--- src/rtl/binary_search_ctrl.sv ---
// binary_search_ctrl: finds the value of an operand A that can only be observed
// through a magnitude comparator. The controller drives the comparator's B input
// (probe) and reads back the gt/lt/eq flags. It narrows [lo, hi] by one compare
// per cycle until it sees equality, or it stops with an error when the flags
// become inconsistent.
module binary_search_ctrl #(
  parameter  int WIDTH  = 8,
  localparam int ITER_W = $clog2(WIDTH + 2)
) (
  input  logic              clk,
  input  logic              rst_n,
  input  logic              start,
  output logic [WIDTH-1:0]  probe,
  input  logic              cmp_gt,
  input  logic              cmp_lt,
  input  logic              cmp_eq,
  output logic              busy,
  output logic              done,
  output logic [WIDTH-1:0]  result,
  output logic              error,
  output logic [ITER_W-1:0] iters
);

  typedef enum logic [1:0] {
    IDLE,
    SEARCH,
    FINISH
  } state_t;

  localparam logic [WIDTH-1:0]  MAX_VAL     = '1;
  localparam logic [WIDTH-1:0]  FIRST_PROBE = MAX_VAL >> 1;
  // A consistent comparator resolves any value in at most WIDTH+1 compares.
  localparam logic [ITER_W-1:0] ITER_LIMIT  = ITER_W'(WIDTH + 1);

  state_t              state, state_d;
  logic [WIDTH-1:0]    lo, lo_d;
  logic [WIDTH-1:0]    hi, hi_d;
  logic [WIDTH-1:0]    probe_d;
  logic [WIDTH-1:0]    result_d;
  logic [ITER_W-1:0]   iters_d;
  logic                error_d;
  logic                abort;

  // Midpoint computed one bit wider so lo + (hi - lo)/2 can never wrap.
  function automatic logic [WIDTH-1:0] midpoint(input logic [WIDTH-1:0] l,
                                                input logic [WIDTH-1:0] h);
    logic [WIDTH:0] sum;
    sum = {1'b0, l} + (({1'b0, h} - {1'b0, l}) >> 1);
    return sum[WIDTH-1:0];
  endfunction

  // State register; reset aborts any search in flight without a done pulse.
  always_ff @(posedge clk or negedge rst_n) begin
    if (!rst_n) begin
      state <= IDLE;
    end else begin
      state <= state_d;
    end
  end

  // Search datapath registers: bounds, probe and the held results.
  always_ff @(posedge clk or negedge rst_n) begin
    // NOTE: sequential state uses <= so every register samples pre-edge values.
    if (!rst_n) begin
      lo     <= '0;
      hi     <= '0;
      probe  <= '0;
      result <= '0;
      iters  <= '0;
      error  <= 1'b0;
    end else begin
      lo     <= lo_d;
      hi     <= hi_d;
      probe  <= probe_d;
      result <= result_d;
      iters  <= iters_d;
      error  <= error_d;
    end
  end

  // Next-state and datapath update: one compare is consumed per SEARCH cycle.
  always_comb begin
    // NOTE: everything assigned here gets a default first, so no path infers a latch.
    state_d  = state;
    lo_d     = lo;
    hi_d     = hi;
    probe_d  = probe;
    result_d = result;
    iters_d  = iters;
    error_d  = error;
    abort    = 1'b0;

    unique case (state)
      IDLE: begin
        if (start) begin
          lo_d     = '0;
          hi_d     = MAX_VAL;
          probe_d  = FIRST_PROBE;
          iters_d  = '0;
          error_d  = 1'b0;
          result_d = '0;
          state_d  = SEARCH;
        end
      end

      SEARCH: begin
        iters_d = iters + 1'b1;
        if (!$onehot({cmp_gt, cmp_lt, cmp_eq})) begin
          abort = 1'b1;
        end else if (cmp_eq) begin
          result_d = probe;
          state_d  = FINISH;
        end else if (cmp_gt) begin
          if (probe == MAX_VAL) begin
            abort = 1'b1;
          end else begin
            lo_d = probe + 1'b1;
            if (lo_d > hi) abort = 1'b1;
            else           probe_d = midpoint(lo_d, hi);
          end
        end else begin
          if (probe == '0) begin
            abort = 1'b1;
          end else begin
            hi_d = probe - 1'b1;
            if (lo > hi_d) abort = 1'b1;
            else           probe_d = midpoint(lo, hi_d);
          end
        end

        // Out of compares without equality: the comparator cannot be trusted.
        if (!abort && state_d == SEARCH && iters_d == ITER_LIMIT) abort = 1'b1;

        if (abort) begin
          error_d  = 1'b1;
          result_d = '0;
          state_d  = FINISH;
        end
      end

      FINISH: begin
        state_d = IDLE;
      end

      default: begin
        state_d = IDLE;
      end
    endcase
  end

  // Status outputs decoded directly from the state.
  always_comb begin
    busy = (state == SEARCH);
    done = (state == FINISH);
  end

endmodule

--- config.mk ---
export PLATFORM = ihp-sg13g2
export DESIGN_NAME = binary_search_ctrl
export DESIGN_NICKNAME = d
export VERILOG_FILES = /design/src/rtl/binary_search_ctrl.sv
export SDC_FILE = /design/constraint.sdc
export NUM_CORES = 1
export LEC_CHECK = 0
export BUFFER_PORTS_ARGS = -buffer_cell sg13g2_buf_1
export CORE_ASPECT_RATIO = 1.5
export CORE_MARGIN = 35
export CORE_UTILIZATION = 50
export CTS_BUF_LIST = sg13g2_buf_4 sg13g2_buf_8
export DETAILED_ROUTE_END_ITERATION = 6
export HOLD_SLACK_MARGIN = 0.02
export PLACE_DENSITY = 0.81
export SYNTH_ARGS = -nofsm -noshare
export SYNTH_HDL_FRONTEND = slang
export SYNTH_SLANG_ARGS = --single-unit
--- constraint.sdc ---
create_clock -name clk -period 1.81 [get_ports clk]
set_input_delay 0.181 -clock clk [delete_from_list [all_inputs] [get_ports clk]]
set_output_delay 0.181 -clock clk [all_outputs]
set_load 0.03 [all_outputs]
==> reports/results.md <==
| Metric | Reported | Unit |
|:---|:---|:---|
| GP Congestion | 0.518 | - |
| HPWL after detailed placement | 14500 | um |
| CTS HTree Levels | 3 | - |
| Number of buffers created by CTS | 9 | - |
| Clock tree from TritonCTS | built | - |
| Startpoint type of the worst setup path | flop | - |
| Syn Inst Count | 582 | - |
| Floorplan Core Area | 14200 | um^2 |
| Fraction of the cycle the final worst path needs | 116 | % |
| Taps Inserted | 0 | - |
| Cell Area, Synth | 7360 | um^2 |
| Worst hold-check path type | input port to asynchronous set/reset pin | - |
| RSZ-0062 raised after global routing | yes | - |
| Wire length of the first global-routing pass | 28800 | um |
| Drt first-iter violations | 464 | - |
| Clock latency reported for the late side of the worst-skew pair | 180 | ps |
| Flip-flop cell with the highest count after synthesis | sg13g2_dfrbpq_1 | - |
| Maximum clock rate | 478 | MHz |
| Fraction of final layout cells with drive strength greater than 1 | 11.7 | % |
| Normalized max-slew margin | 89.0 | % |
| Distinct cell type count after synthesis | 38 | - |
| Via/cell ratio | 6.59 | - |
| Seq cells post-synth | 39 | - |
| Die X | 169 | um |
| Time the worst path needs with I/O delays and setup | 2090 | ps |
| Remaining antenna violation count after routing | 0 | - |
| Share of the synthesized area in the top cell type | 26.0 | % |
| Post-route design area | 9190 | um^2 |
| Number of port buffers | 28 | - |
| Pin count of the biggest net entering global routing | 9 | - |
| Commonest cells after routing, fill and taps aside | 210 x sg13g2_buf_1, 60 x sg13g2_o21ai_1, 50 x sg13g2_nor2_1, 49 x sg13g2_inv_1, 45 x sg13g2_xnor2_1 | - |
| Mean area per synthesized cell | 12.7 | um^2 |
| Maximum single-stage delay on the critical path | 240 | ps |
| Overall power after layout | 7.06 | mW |
| Total vias in the final route | 5249 | - |
| Most common cell after layout, fill and taps aside | sg13g2_buf_1 | - |
| Post-Place Cells | 739 | - |
| Net count, final | 798 | - |
| Count of antenna diodes in the layout | 0 | - |
| Wirelength, routed | 19200 | um |
| Placed cell areas | 8460 | um^2 |
| Number of global-route vias before repair | 4623 | - |
| Total I/O pin count | 29 | - |
| Total Routing Usage GR | 6.54 | % |
| FILL cells | 704 | - |
| Utilization of the core after routing | 64.7 | % |
| Area of the die | 37000 | um^2 |
| Buffer and inverter count on the worst path | 3 | - |
| DR WL/cell | 24.1 | um |
| Final setup violation count | 19 | - |
| CP Data Required Time | 1860 | ps |
| Global-route congestion overflow total | 0 | - |
| Cell types with the largest area share after synthesis | sg13g2_dfrbpq_1 26%, sg13g2_xnor2_1 8.9%, sg13g2_o21ai_1 7.4% | - |
| Net Count, Synth | 588 | - |
| Data arrival, critical path | 2150 | ps |
| Register clock-pin slew on the reported worst setup and hold paths | 30 | ps |
| Number of detailed-routing iterations run before antenna repair | 5 | - |
| Max-cap violations | 0 | - |
| Top fanout value on the critical path | 6 | - |
| Status | complete, but fails checks | - |
| Crit Path Category | flop to flop | - |
| # clock sinks | 39 | - |
| Largest voltage drop on the vdd net | 0.0154 | V |
| Synth warnings | 1 | - |
| Chip height | 219 | um |
| Final WS setup | -283 | ps |
| Area added between synthesis and finish | 24.8 | % |
| P_leak | 377 | nW |
| Critical path cell sequence | buf_8 > buf_8 > nand2_1 > o21ai_1 > nor3_2 > xor2_1 > a221oi_1 > a221oi_1 > buf_2 > nand4_1 > nand4_1 > or2_2 > mux2_1 > and4_1 | - |
| Final count of hold timing violations | 0 | - |
| Row count | 38 | - |
| Sequential fraction of the synthesis area | 26.0 | % |
| Transition time at the pin with the least slew margin | 277 | ps |
| Power per unit of standard cell area | 768 | nW/um^2 |
| Initial core utilization | 51.8 | % |
| Element type at the critical path end | flop | - |
| Total count of max-transition violations in the final report | 0 | - |
| Category of cells accounting for the largest share of critical-path delay | simple AND/OR/NAND/NOR gates | - |
| Violations in the final reports | negative setup slack | - |
| Worst Clk Skew | 6.06 | ps |
| Clk Tree Root Cell | sg13g2_buf_8 | - |
| Number of cells in the finished layout apart from fillers | 797 | - |
| Library cell occupying the most area in the post-synthesis netlist | sg13g2_dfrbpq_1 | - |
| Setup TNS | -3210 | ps |
| DRC violations left | 0 | - |
| Number of antenna violations at the first check in global routing | 0 | - |
| Max-fanout violation count | 0 | - |
| Clk buf depth | 2 | - |
| Slowest cell on the critical path | sg13g2_dfrbpq_2 | - |
## layout make-up
class	instances	area, um^2	area share (%)
Inverter	44	243	2.65
Timing Repair Buffer	246	1980	21.5
Clock inverter	7	38.1	0.415
Sequential cell	39	1920	20.9
Multi-Input combinational cell	452	4800	52.2
Clock buffer	9	212	2.31
## final timing paths
kind                            cells after the start  endpoint  slack, ps     start
worst max-delay path                               14  probe[6]       -280  probe[2]
worst min-delay path                                1     hi[1]        230     rst_n
worst max register to register                     14  probe[6]       -280  probe[2]
worst min register to register                      2     error        310     error
max in group asynchronous                           3  probe[6]       1030     rst_n
min in group clk                                    3  state[0]        260     start
## where the power goes
part / internal (mW) / switching, mW / total, mW
clock: 0.377 / 0.257 / 0.634
sequential: 1.44 / 0.161 / 1.60
combinational: 2.04 / 2.78 / 4.82
## what timing repair did
action,CTS,global route
pin swaps,39,31
endpoints found under the setup margin,19,27
setup buffers,29,14
hold buffers,0,0
resized for setup,20,14
## through the flow
stage	hold WS (ps)	setup slack (ps)
after floorplan	278	-112
after global placement	289	-157
after detailed placement	294	-260
after CTS	224	-206
after global routing	227	-443
final	234	-283
## cell families after synthesis
logic type                Yosys count  share of synthesized area, %
and+or+nand+nor                   218                          26.9
AOI/OAI and AO/OA                 171                          23.8
buffers and inverters              91                          10.5
xor gates and xnor gates           55                          10.8
DFF                                39                          26.0
muxes                               8                          1.97
## cell usage after synthesis (8+ instances only)
| cell type | n |
|---|---|
| sg13g2_o21ai_1 | 60 |
| sg13g2_nor2_1 | 53 |
| sg13g2_nand2_1 | 51 |
| sg13g2_a21oi_1 | 49 |
| sg13g2_xnor2_1 | 45 |
| sg13g2_inv_1 | 42 |
| sg13g2_dfrbpq_1 | 39 |
| sg13g2_a22oi_1 | 31 |
| sg13g2_buf_1 | 27 |
| sg13g2_nand3_1 | 19 |
| sg13g2_a221oi_1 | 17 |
| sg13g2_nor3_1 | 15 |
| sg13g2_a21o_1 | 12 |
| sg13g2_and2_1 | 10 |
| sg13g2_xor2_1 | 10 |
| sg13g2_buf_2 | 9 |
| sg13g2_nand2b_1 | 9 |
| sg13g2_nand4_1 | 9 |
| sg13g2_mux2_1 | 8 |
| sg13g2_nor2b_1 | 8 |
| sg13g2_nor3_2 | 8 |
## sequential cells by signal, summed over array words and instances (netlist names)
signal  cells
state       2
hi          8
error       1
probe       8
iters       4
result      8
lo          8
## layer usage
metal	track usage, %	vias up	wire, um
Metal1	-	2492	-
Metal2	18.9	2366	10300
Metal3	7.84	391	6570
Metal4	0.627	0	2360
Metal5	0	-	0
## worst register-to-register path, stage by stage, from the launching register on
cell and delay (ps):
sg13g2_dfrbpq_2 240, sg13g2_buf_8 100, sg13g2_buf_8 70, sg13g2_nand2_1 60
sg13g2_o21ai_1 180, sg13g2_nor3_2 110, sg13g2_xor2_1 150, sg13g2_a221oi_1 170
sg13g2_a221oi_1 110, sg13g2_buf_2 120, sg13g2_nand4_1 60, sg13g2_nand4_1 160
sg13g2_or2_2 180, sg13g2_mux2_1 140, sg13g2_and4_1 150
(Power assumes the default switching activity.)
